## config.mk

```make
export PLATFORM = ihp-sg13g2
export DESIGN_NAME = dds_spi_master_flat
export DESIGN_NICKNAME = d
export VERILOG_FILES = /design/src/rtl/dds_spi_master_if.sv /design/src/rtl/dds_spi_master.sv /design/src/flat_wrapper.sv
export SDC_FILE = /design/constraint.sdc
export NUM_CORES = 1
export LEC_CHECK = 0
export BUFFER_PORTS_ARGS = -buffer_cell sg13g2_buf_2
export CAP_MARGIN = 25
export CORE_ASPECT_RATIO = 1.2
export CORE_MARGIN = 20
export CORE_UTILIZATION = 45
export DETAILED_ROUTE_END_ITERATION = 16
export GPL_TIMING_DRIVEN = 0
export PLACE_DENSITY = 0.65
export SLEW_MARGIN = 20
export SYNTH_ARGS = -nofsm -noshare
export SYNTH_HDL_FRONTEND = slang
export SYNTH_SLANG_ARGS = --single-unit
```

## constraint.sdc

```tcl
create_clock -name APB_0_axiclk -period 1.4 [get_ports APB_0_axiclk]
set_clock_uncertainty 0.2 [all_clocks]
set_input_delay 0.28 -clock APB_0_axiclk [delete_from_list [all_inputs] [get_ports APB_0_axiclk]]
set_output_delay 0.28 -clock APB_0_axiclk [all_outputs]
set_load 0.02 [all_outputs]
```

## src/rtl/dds_spi_master_if.sv

```systemverilog
// Command/status bus between the DDS APB register block (master) and the
// SPI engine (slave).
interface dds_spi_master_if;
  logic        Start;
  logic        WR;
  logic [31:0] DataOut;
  logic        Busy;
  logic [31:0] DataIn;

  modport master (output Start, WR, DataOut, input Busy, DataIn);
  modport slave  (input Start, WR, DataOut, output Busy, DataIn);
endinterface

```

## src/rtl/dds_spi_master.sv

```systemverilog
// 32-bit mode-0 SPI frame engine for the external DDS chip.
// Define DDS_SPI_IO_UPDATE_EN to follow write frames with an IO_UPDATE pulse.
module dds_spi_master #(
  parameter int unsigned CLK_DIV  = 4,
  parameter int unsigned UPDATE_W = 4
) (
  input  logic            APB_0_axiclk,
  input  logic            APB_0_aresetn,
  dds_spi_master_if.slave bus,
  output logic            dds_sclk,
  output logic            dds_csn,
  output logic            dds_sdo,
  input  logic            dds_sdi,
  output logic            dds_io_update
);

  localparam int unsigned CNT_W  = 8;
  localparam int unsigned BIT_W  = 5;
  localparam int unsigned WORD_W = 32;
  localparam logic [CNT_W-1:0] DIV_LAST = CNT_W'(CLK_DIV - 1);

  if (CLK_DIV < 1 || CLK_DIV > 255 || UPDATE_W < 1 || UPDATE_W > 255) begin : g_bad_cfg
    $error("dds_spi_master: CLK_DIV and UPDATE_W must be in 1..255");
  end

`ifdef DDS_SPI_IO_UPDATE_EN
  typedef enum logic [2:0] {S_IDLE, S_SETUP, S_SHIFT, S_HOLD, S_UPDATE} state_e;
  localparam logic [CNT_W-1:0] UPD_LAST = CNT_W'(UPDATE_W - 1);
  logic upd_q, upd_d;
`else
  typedef enum logic [1:0] {S_IDLE, S_SETUP, S_SHIFT, S_HOLD} state_e;
`endif

  state_e             state_q, state_d;
  logic [CNT_W-1:0]   cnt_q, cnt_d;
  logic [BIT_W-1:0]   bit_q, bit_d;
  logic [WORD_W-1:0]  shreg_q, shreg_d;
  logic [WORD_W-1:0]  rxreg_q, rxreg_d;
  logic [WORD_W-1:0]  datain_q, datain_d;
  logic               wr_q, wr_d;
  logic               busy_q, busy_d;
  logic               sclk_q, sclk_d;
  logic               csn_q, csn_d;
  logic               div_done_c;

  // Next-state and output logic; every register holds by default.
  always_comb begin
    state_d  = state_q;
    cnt_d    = cnt_q;
    bit_d    = bit_q;
    shreg_d  = shreg_q;
    rxreg_d  = rxreg_q;
    datain_d = datain_q;
    wr_d     = wr_q;
    busy_d   = busy_q;
    sclk_d   = sclk_q;
    csn_d    = csn_q;
`ifdef DDS_SPI_IO_UPDATE_EN
    upd_d    = upd_q;
`endif
    div_done_c = (cnt_q == DIV_LAST);

    case (state_q)
      S_IDLE: begin
        if (bus.Start) begin
          shreg_d = bus.DataOut;
          wr_d    = bus.WR;
          busy_d  = 1'b1;
          csn_d   = 1'b0;
          cnt_d   = '0;
          bit_d   = '0;
          state_d = S_SETUP;
        end
      end

      S_SETUP: begin
        if (div_done_c) begin
          cnt_d   = '0;
          state_d = S_SHIFT;
        end else begin
          cnt_d = cnt_q + 8'd1;
        end
      end

      S_SHIFT: begin
        if (div_done_c) begin
          cnt_d  = '0;
          sclk_d = ~sclk_q;
          if (!sclk_q) begin
            rxreg_d = {rxreg_q[WORD_W-2:0], dds_sdi};
            bit_d   = bit_q + 5'd1;
          end else if (bit_q == '0) begin
            // Bit counter wrapped on the 32nd rising edge: this is the last
            // falling edge, so the line keeps the final bit through HOLD.
            state_d = S_HOLD;
          end else begin
            shreg_d = {shreg_q[WORD_W-2:0], 1'b0};
          end
        end else begin
          cnt_d = cnt_q + 8'd1;
        end
      end

      S_HOLD: begin
        if (div_done_c) begin
          cnt_d = '0;
          csn_d = 1'b1;
`ifdef DDS_SPI_IO_UPDATE_EN
          if (wr_q) begin
            upd_d   = 1'b1;
            state_d = S_UPDATE;
          end else begin
            datain_d = rxreg_q;
            busy_d   = 1'b0;
            state_d  = S_IDLE;
          end
`else
          if (!wr_q) begin
            datain_d = rxreg_q;
          end
          busy_d  = 1'b0;
          state_d = S_IDLE;
`endif
        end else begin
          cnt_d = cnt_q + 8'd1;
        end
      end

`ifdef DDS_SPI_IO_UPDATE_EN
      S_UPDATE: begin
        if (cnt_q == UPD_LAST) begin
          cnt_d   = '0;
          upd_d   = 1'b0;
          busy_d  = 1'b0;
          state_d = S_IDLE;
        end else begin
          cnt_d = cnt_q + 8'd1;
        end
      end
`endif

      default: state_d = S_IDLE;
    endcase
  end

  always_ff @(posedge APB_0_axiclk or negedge APB_0_aresetn) begin
    if (!APB_0_aresetn) begin
      state_q  <= S_IDLE;
      cnt_q    <= '0;
      bit_q    <= '0;
      shreg_q  <= '0;
      rxreg_q  <= '0;
      datain_q <= '0;
      wr_q     <= 1'b0;
      busy_q   <= 1'b0;
      sclk_q   <= 1'b0;
      csn_q    <= 1'b1;
`ifdef DDS_SPI_IO_UPDATE_EN
      upd_q    <= 1'b0;
`endif
    end else begin
      state_q  <= state_d;
      cnt_q    <= cnt_d;
      bit_q    <= bit_d;
      shreg_q  <= shreg_d;
      rxreg_q  <= rxreg_d;
      datain_q <= datain_d;
      wr_q     <= wr_d;
      busy_q   <= busy_d;
      sclk_q   <= sclk_d;
      csn_q    <= csn_d;
`ifdef DDS_SPI_IO_UPDATE_EN
      upd_q    <= upd_d;
`endif
    end
  end

  // The shift register MSB is the registered serial data pin.
  assign dds_sdo    = shreg_q[WORD_W-1];
  assign dds_sclk   = sclk_q;
  assign dds_csn    = csn_q;
  assign bus.Busy   = busy_q;
  assign bus.DataIn = datain_q;
`ifdef DDS_SPI_IO_UPDATE_EN
  assign dds_io_update = upd_q;
`else
  assign dds_io_update = 1'b0;
`endif

endmodule

```

## src/flat_wrapper.sv

```systemverilog
// flat-port wrapper written by rule: the top's interface ports become plain ports
module dds_spi_master_flat 
#(
  parameter int unsigned CLK_DIV  = 4,
  parameter int unsigned UPDATE_W = 4
)
  (APB_0_axiclk, APB_0_aresetn, dds_sclk, dds_csn, dds_sdo, dds_sdi, dds_io_update, bus_Start, bus_WR, bus_DataOut, bus_Busy, bus_DataIn);
  dds_spi_master_if bus_i ();
  input  logic APB_0_axiclk;
  input  logic APB_0_aresetn;
  output logic dds_sclk;
  output logic dds_csn;
  output logic dds_sdo;
  input  logic dds_sdi;
  output logic dds_io_update;
  input wire logic [$bits(bus_i.Start)-1:0] bus_Start;
  input wire logic [$bits(bus_i.WR)-1:0] bus_WR;
  input wire logic [$bits(bus_i.DataOut)-1:0] bus_DataOut;
  output wire logic [$bits(bus_i.Busy)-1:0] bus_Busy;
  output wire logic [$bits(bus_i.DataIn)-1:0] bus_DataIn;
  assign bus_i.Start = bus_Start;
  assign bus_i.WR = bus_WR;
  assign bus_i.DataOut = bus_DataOut;
  assign bus_Busy = bus_i.Busy;
  assign bus_DataIn = bus_i.DataIn;
  dds_spi_master #(.CLK_DIV(CLK_DIV), .UPDATE_W(UPDATE_W)) u_core (.APB_0_axiclk(APB_0_axiclk), .APB_0_aresetn(APB_0_aresetn), .bus(bus_i), .dds_sclk(dds_sclk), .dds_csn(dds_csn), .dds_sdo(dds_sdo), .dds_sdi(dds_sdi), .dds_io_update(dds_io_update));
endmodule
```

# Word level (Yosys, flattened, before mapping)
# Index checks and enable logic that the tools add are counted.
[word_totals]
reg_bits = 115
input_bits = 37
out_inout_bits = 37
wordCells = 64
[op_classes]
add_sub_neg = 2
eq_ne = 12
muxes = 25
bitwise = 2
n_reduce_logical = 13
[op_table]
columns = ["cell", "count"]
rows = [
  ["$mux W32", 4],
  ["$pmux W32 S2", 1],
  ["$mux W8", 2],
  ["$pmux W8 S2", 1],
  ["$mux W5", 3],
  ["$mux W2", 6],
  ["$ne A2 B1 Y1 const B", 5],
  ["$pmux W5 S2", 1],
  ["$reduce_and A3 Y1", 3],
  ["$add A8 B1 Y8 const B", 1],
  ["$eq A8 B2 Y1 const B", 1],
  ["$pmux W2 S4", 1],
  ["$ne A2 B2 Y1 const B", 3],
  ["$reduce_and A6 Y1", 1],
  ["$add A5 B1 Y5 const B", 1],
  ["$logic_not A5 Y1", 1],
  ["$reduce_and A5 Y1", 1],
  ["$eq A2 B2 Y1 const B", 2],
  ["$mux W1", 4],
  ["$pmux W1 S2", 2],
  ["$reduce_and A2 Y1", 2],
  ["$reduce_and A4 Y1", 1],
  ["$reduce_bool A2 Y1", 2],
  ["$reduce_or A3 Y1", 1],
  ["3 further kinds", 4],
]

# Longest topological paths before layout
# Gate-level depths: netlist of run 1.
[logic_depth]
ltp_word = 5
mapped_depth = 8
ltp_nobuf = 4

# Worst setup path after synthesis of run 1
# Ideal clock, no wire load.
[synth_timing]
path_kind = "reg-to-reg"
start = "reg u_core.cnt_q[4]"
end = "reg u_core.datain_q[10] (netlist: u_core.bus.DataIn[10])"
setup_ns = 0.122
arrival_time_ns = 1.161
required_time_ns = 1.078
path_slack_ns = -0.083
stages_incl_launch_ff = 8
path_buffers = 3
period_less_slack_ns = 1.483
cell_sequence = "dfrbpq_1 buf_16 nor4_2 nand3_1 buf_4 nor3_2 buf_8 mux2_1"
[synth_via]
elab_chain_len = 2
[synth_lines]
columns = ["element", "line", "source"]
rows = [
  ["start: declaration", "dds_spi_master.sv:35", "logic [CNT_W-1:0] cnt_q, cnt_d;"],
  ["start signal: assignment", "dds_spi_master.sv:163", "cnt_q <= cnt_d;"],
  ["$eq A8 B2 Y1", "dds_spi_master.sv:61", "div_done_c = (cnt_q == DIV_LAST);"],
  ["$reduce_and A3 Y1 (no line)", "-", ""],
  ["end signal: assignment", "dds_spi_master.sv:167", "datain_q <= datain_d;"],
  ["end: declaration", "dds_spi_master.sv:39", "logic [WORD_W-1:0] datain_q, datain_d;"],
]
# No other way between the ends.
# A chain may end at the register's enable or synchronous reset.

# Worst setup path in the final report of run 1
[layout_timing]
start = "reg u_core.cnt_q[5]"
end = "reg u_core.shreg_q[17]"
[layout_via]
elab_chain_len = 3
[layout_lines]
columns = ["element", "line", "source"]
rows = [
  ["$eq A8 B2 Y1", "dds_spi_master.sv:61", ""],
  ["$ne A2 B1 Y1 (no line)", "-", ""],
  ["$reduce_and A5 Y1 (no line)", "-", ""],
  ["end signal: assignment", "dds_spi_master.sv:165", "shreg_q <= shreg_d;"],
  ["end: declaration", "dds_spi_master.sv:37", "logic [WORD_W-1:0] shreg_q, shreg_d;"],
]
# No other way between the ends.

==> flow_metrics.py, run 1 <==
metrics = {
    "run_status": {
        "outcome": "finished, violations left",
        "violations": "fanout limit, setup timing",
    },
    "sta": {
        "finalHoldViolCount": 0,
        "setup_viol_count_final": 72,
        "relSlewSlack_pct": 90.5,
        "timing.final.crit_share_pct": 107,
        "tightest_slew_ns": 0.239,
        "drv_fanout": 1,
        "drv_slew": 0,
        "rsz0062_at_grt": "true",
        "timing.final.ws_setup_ns": -0.0966,
        "finalCriticalPeriod_ns": 1.50,
        "max_freq_mhz": 668,
    },
    "cells_and_area": {
        "areaGrowthSynthToFinish_pct": 42.0,
        "regArea_um2": 5640,
        "fin_util_pct": 66.4,
        "diodes": 0,
        "n_fill_cell": 859,
        "nNetsFinal": 613,
        "fin_cells": 587,
        "multi_input_area_um2": 3180,
        "drive_gt1_share_pct": 30.5,
    },
    "worst_setup_path": {
        "startpoint_type": "register",
        "cp.required_ns": 1.44,
        "rr_worst_depth": 8,
        "end_kind": "register",
        "critPathKind": "reg2reg",
        "arrival_ns": 1.54,
        "crit_fanout": 8,
    },
    "hold_path": {
        "hold_path_depth": 4,
        "hp-class": "in2reg",
    },
    "floorplanning": {
        "start_util_pct": 46.8,
        "io_pins": 74,
        "die_area_um2": 33500,
        "taps": 0,
        "die_h_um": 197,
        "die_w_um": 171,
        "core_um2": 19700,
        "rows": 40,
    },
    "routing": {
        "drc_errors": 0,
        "wl_mm": 16.1,
        "drt-initial-drc-count": 104,
        "vias_per_cell": 5.81,
        "metal2_length_mm": 9.31,
        "detail-route-antenna-nets": 0,
        "wl_metal4_um": 25,
        "drt_first_pass_iters": 4,
        "wl_per_cell_um": 27.5,
        "wl_metal3_mm": 6.80,
        "routed-via-count": 3409,
    },
    "global_route": {
        "grtUsagemetal3_pct": 10.1,
        "grt_pass1_wl_mm": 25.3,
        "use_metal2_pct": 17.2,
        "grt_pass1_vias": 3813,
        "gr-usage-all-layers_pct": 6.64,
        "gr-total-overflow": 0,
        "use_metal4_pct": 0,
        "top_usage_layer": "Metal2",
        "grt_start_max_net_pins": 17,
        "antenna_found_initial": 0,
    },
    "clock_network": {
        "cts_tree": "built",
        "root_buffer": "buf_8",
        "htreeDepth": 5,
        "cts_buffers": 49,
        "clockBufferDepth": 3,
        "cts.sinks": 115,
        "insertion_delay_ns": 0.36,
        "clkTransAtPathRegs_ns": 0.02,
    },
    "pwr": {
        "power_density_nw_per_um2": 709,
        "p_sw_share_pct": 14.7,
        "clkPwrFrac_pct": 50.7,
        "p_switching_mw": 1.36,
        "p_int_mw": 7.90,
        "seq_power_share_pct": 47.7,
        "peakVddDrop_mv": 12.0,
        "power_frac_comb_pct": 1.6,
        "power.leakage_nw": 553,
    },
    "synth": {
        "seq_area_frac_synth_pct": 61.2,
        "ys_types": 31,
        "synth_warnings": 1,
        "synthFlopType": "dfrbpq_1",
        "syn_area_um2": 9200,
        "avgSynthCellArea_um2": 25.1,
        "synthCells": 366,
        "ys_ff_latch": 115,
        "synth_fp_nets": 403,
    },
    "placement": {
        "post-place-cells": 473,
        "io_buffers": 71,
        "routabilityCongestion": 0.479,
        "place_hpwl_mm": 10.9,
    },
    "run": {
        "maxCapViolCount": 0,
    },
}
## power groups by stage
stage / clock network (mW) / logic (mW) / registers, mW
final: 4.70 / 0.144 / 4.42
after CTS: 4.73 / 0.142 / 4.42
after floorplan: 0 / 0.00790 / 4.45
after global placement: 0 / 0.0825 / 4.46
after global routing: 4.91 / 0.156 / 4.42
after detailed placement: 0 / 0.0983 / 4.45
## layout make-up
class                      count  area share [%]
clock buffer                  49            11.5
clock inverter                13           0.542
inverter                       9           0.375
sequential                   115            43.2
timing repair buffer         162            16.3
buffer                        24            3.68
tie                            1          0.0555
multi-input combinational    214            24.3
## kinds of logic after synthesis
| family | synth area share, % |
|---|---|
| muxes | 25.3 |
| DFF | 61.2 |
| and+or+nand+nor | 5.64 |
| buffers and inverters | 4.32 |
| AOI/OAI and AO/OA | 2.70 |
| xor gates and xnor gates | 0.788 |
| other | 0.0788 |
## per-layer routing
layer	vias up	part of all wire, %
Metal1	1831	-
Metal5	-	0
Metal3	8	42
Metal4	0	0.15
Metal2	1570	58
## critical path: stages (launching register included)
cell      delay [ns]
dfrbpq_2        0.20
nor4_2          0.18
buf_1           0.11
nand4_1         0.11
a22oi_1         0.11
buf_4           0.14
buf_8           0.09
buf_16          0.07
mux2_1          0.15
## cells in the final DEF (no fill, tap or decap), drive strengths merged, types with 8 or more instances in the layout
master       instances
buf                208
mux2               128
dfrbpq             115
dlygate4sd3         27
inv                 22
o21ai               20
nor2                13
nand3               10
nand2                8
## sequential cells by signal, indices dropped and copies added, names as in the netlist
signal	flops
u_core.bit_q	5
u_core.bus.Busy	1
u_core.bus.DataIn	32
u_core.cnt_q	8
u_core.dds_csn	1
u_core.dds_sclk	1
u_core.rxreg_q	32
u_core.shreg_q	32
u_core.state_q	2
u_core.wr_q	1
## cells in the mapped netlist (2+ instances only)
cell / n / area (um2)
nor2_1: 13 / 94.3
xnor2_1: 3 / 43.5
and3_1: 2 / 25.4
nand2_1: 8 / 58.1
a21o_1: 2 / 25.4
and2_1: 4 / 36.3
xor2_1: 2 / 29.0
nand4_1: 4 / 43.5
dfrbpq_1: 115 / 5630
mux2_1: 126 / 2290
inv_1: 9 / 49.0
buf_8: 3 / 70.8
nand3b_1: 2 / 25.4
buf_1: 8 / 58.1
nand2b_1: 2 / 18.1
buf_4: 7 / 102
nor2b_1: 2 / 18.1
a22oi_1: 3 / 32.5
mux2_2: 2 / 39.9
buf_2: 8 / 72.6
nor3_1: 2 / 18.1
nand3_1: 10 / 90.7
o21ai_1: 20 / 181
or4_1: 2 / 29.0
## repair_timing
action                                 4_1_cts  5_1_grt
pin swaps                                    7        6
hold buffers                                25        2
resized for setup                           78       16
endpoints found under the hold margin       25        2
setup buffers                               19       10
setup endpoints to repair                  101      100
## path summary, 6_finish.rpt
path                                    from                     to  slack, ns
max                          u_core.cnt_q[5]     u_core.shreg_q[17]       -0.1
max reg2reg                  u_core.cnt_q[5]     u_core.shreg_q[17]       -0.1
max in group asynchronous      APB_0_aresetn  u_core.bus.DataIn[10]       0.10
min                           bus_DataOut[1]      u_core.shreg_q[1]       0.01
min reg2reg                u_core.shreg_q[0]      u_core.shreg_q[0]       0.11
min in group asynchronous      APB_0_aresetn     u_core.rxreg_q[26]       0.26
## per-stage QoR
| stage | area [um2] | TNS [ns] | hold slack (ns) | worst slack, ns | total power, mW |
|---|---|---|---|---|---|
| 4_1_cts | 12900 | -3.78 | 0.000167 | -0.0763 | 9.29 |
| 5_1_grt | 13100 | -10.74 | 0.00290 | -0.165 | 9.49 |
| 6_report | 13100 | -4.02 | 0.0127 | -0.0966 | 9.26 |
| 3_3_place_gp | 9850 | -96.21 | 0.0958 | -0.746 | 4.54 |
| 2_1_floorplan | 9210 | -0.656 | 0.0805 | -0.0161 | 4.46 |
| 3_5_place_dp | 10100 | -46.69 | 0.100 | -0.545 | 4.55 |
Power figures use the tool's default switching activity.
==> inputs of run 2 (changes only) <==
Settings changed: CORE_UTILIZATION 45 to 50, CTS_BUF_LIST set to sg13g2_buf_4, PLACE_DENSITY 0.65 to 0.72.
==> flow_metrics.py, run 2 (synthesized netlist as in run 1, its figures left out) <==
metrics = {
    "worst_setup_path": {
        "critPathKind": "reg2reg",
        "crit_fanout": 8,
        "crit_chain": "nor4_2, buf_1, nand4_1, a22oi_1, buf_4, buf_8, buf_16, mux2_1",
        "cp_slowest_stage_delay_ns": 0.19,
        "startpoint_type": "register",
        "end_kind": "register",
        "slowest_stage": "dfrbpq_2",
        "cp.required_ns": 1.45,
        "arrival_ns": 1.58,
    },
    "placement": {
        "routabilityCongestion": 0.483,
        "placed_area_um2": 10100,
        "post-place-cells": 473,
        "dp_slack_ns": -0.560,
        "place_hpwl_mm": 11.0,
        "io_buffers": 71,
    },
    "global_route": {
        "use_metal4_pct": 0.129,
        "top_usage_layer": "Metal2",
        "gr-total-overflow": 0,
        "grtUsagemetal3_pct": 11.0,
        "antenna_found_initial": 0,
        "grt_start_max_net_pins": 17,
        "use_metal2_pct": 18.7,
        "gr-usage-all-layers_pct": 7.26,
        "grt_pass1_vias": 3885,
        "grt_pass1_wl_mm": 25.6,
    },
    "floorplanning": {
        "rows": 38,
        "die_h_um": 189,
        "start_util_pct": 51.9,
        "core_um2": 17700,
        "io_pins": 74,
        "die_area_um2": 30900,
        "die_w_um": 164,
        "taps": 0,
    },
    "sta": {
        "timing.final.ws_setup_ns": -0.126,
        "relSlewSlack_pct": 90.4,
        "finalHoldViolCount": 0,
        "timing.final.crit_share_pct": 109,
        "finalCriticalPeriod_ns": 1.53,
        "tightest_slew_ns": 0.242,
        "setup_tns_ns": -7.98,
        "holdWs_ns": 0.0336,
        "setup_viol_count_final": 93,
        "rsz0062_at_grt": "true",
        "drv_slew": 0,
        "max_freq_mhz": 655,
        "drv_fanout": 1,
    },
    "cells_and_area": {
        "drive_gt1_share_pct": 30.0,
        "fin_area_um2": 12400,
        "fin_cells": 596,
        "mostFrequentLayoutCell": "mux2_1",
        "diodes": 0,
        "areaGrowthSynthToFinish_pct": 34.8,
        "fin_util_pct": 70.0,
        "nNetsFinal": 622,
        "final_cell_mix": "mux2_1 (126), dfrbpq_1 (110), buf_2 (80), buf_4 (54), buf_1 (46)",
    },
    "clock_network": {
        "htreeDepth": 5,
        "clockBufferDepth": 3,
        "clkTransAtPathRegs_ns": 0.04,
        "insertion_delay_ns": 0.37,
        "cts.sinks": 115,
        "root_buffer": "buf_4",
        "cts_tree": "built",
        "cts_buffers": 49,
    },
    "routing": {
        "wl_mm": 16.3,
        "drt_first_pass_iters": 4,
        "detail-route-antenna-nets": 0,
        "routed-via-count": 3482,
        "drc_errors": 0,
        "wl_per_cell_um": 27.3,
        "vias_per_cell": 5.84,
        "drt-initial-drc-count": 163,
    },
    "pwr": {
        "power_frac_comb_pct": 2.3,
        "clkPwrFrac_pct": 32.6,
        "fin_total_pwr_mw": 6.76,
        "power_density_nw_per_um2": 545,
        "peakVddDrop_mv": 9.40,
        "p_sw_share_pct": 14.4,
        "p_switching_mw": 0.973,
        "power.leakage_nw": 456,
        "p_int_mw": 5.79,
        "seq_power_share_pct": 65.1,
    },
    "run": {
        "maxCapViolCount": 0,
    },
    "hold_path": {
        "hp-class": "in2reg",
    },
    "run_status": {
        "outcome": "finished, violations left",
        "violations": "fanout limit, setup timing",
    },
}
## run 2: cell count changes in the layout (fill, tap and decap cells not counted), moves of 3 or more
cell,delta
buf_4,+48
buf_16,-15
buf_1,+3
buf_8,-35
dlygate4sd3_1,+7
## run 2: critical path, delay by kind of cell (launching register included)
kind / cells / cell delay [ns]
muxes: 1 / 0.15
buffers and inverters: 4 / 0.42
DFF: 1 / 0.19
and+or+nand+nor: 2 / 0.30
AOI/OAI and AO/OA: 1 / 0.14
## run 2: final timing paths
check	slack, ns	from	cells after the start	endpoint
worst min-delay path	0.03	bus_Start	3	u_core.cnt_q[7]
worst min register to register	0.11	u_core.shreg_q[0]	2	u_core.shreg_q[0]
worst max register to register	-0.13	u_core.cnt_q[4]	8	u_core.shreg_q[9]
max in group asynchronous	0.32	APB_0_aresetn	4	u_core.shreg_q[24]
worst max-delay path	-0.13	u_core.cnt_q[4]	8	u_core.shreg_q[9]
min in group asynchronous	0.05	APB_0_aresetn	2	u_core.bus.DataIn[6]
## run 2: what timing repair did
| action | in CTS | in global routing |
|---|---|---|
| endpoints found under the setup margin | 101 | 101 |
| hold buffers | 34 | 0 |
| endpoints found under the hold margin | 34 | 0 |
| cloned | 0 | 0 |
| setup buffers | 22 | 10 |
| gates resized for setup | 73 | 20 |
| pin swaps | 6 | 3 |
## run 2: power groups by stage
stage	Sequential, mW	Clock [mW]	Combinational [mW]
2_1_floorplan	4.45	0	0.00790
3_3_place_gp	4.46	0	0.0809
3_5_place_dp	4.45	0	0.0971
4_1_cts	4.40	2.23	0.157
5_1_grt	4.40	2.41	0.169
6_report	4.40	2.20	0.156
## run 2: area by class of cell
type / count / area (um2)
flip-flops and latches: 115 / 5640
inverters: 9 / 49.0
fillers: 719 / 5310
clock buffers: 49 / 711
multi-input cells: 214 / 3180
repair buffers: 171 / 2220
clock inverters: 13 / 70.8
tie cells: 1 / 7.26
plain buffers: 24 / 524
## run 2: metal layers
metal	routed length (um)	share of wire [%]
Metal2	9160	56
Metal4	392	2.4
Metal5	34	0.21
Metal3	6700	41
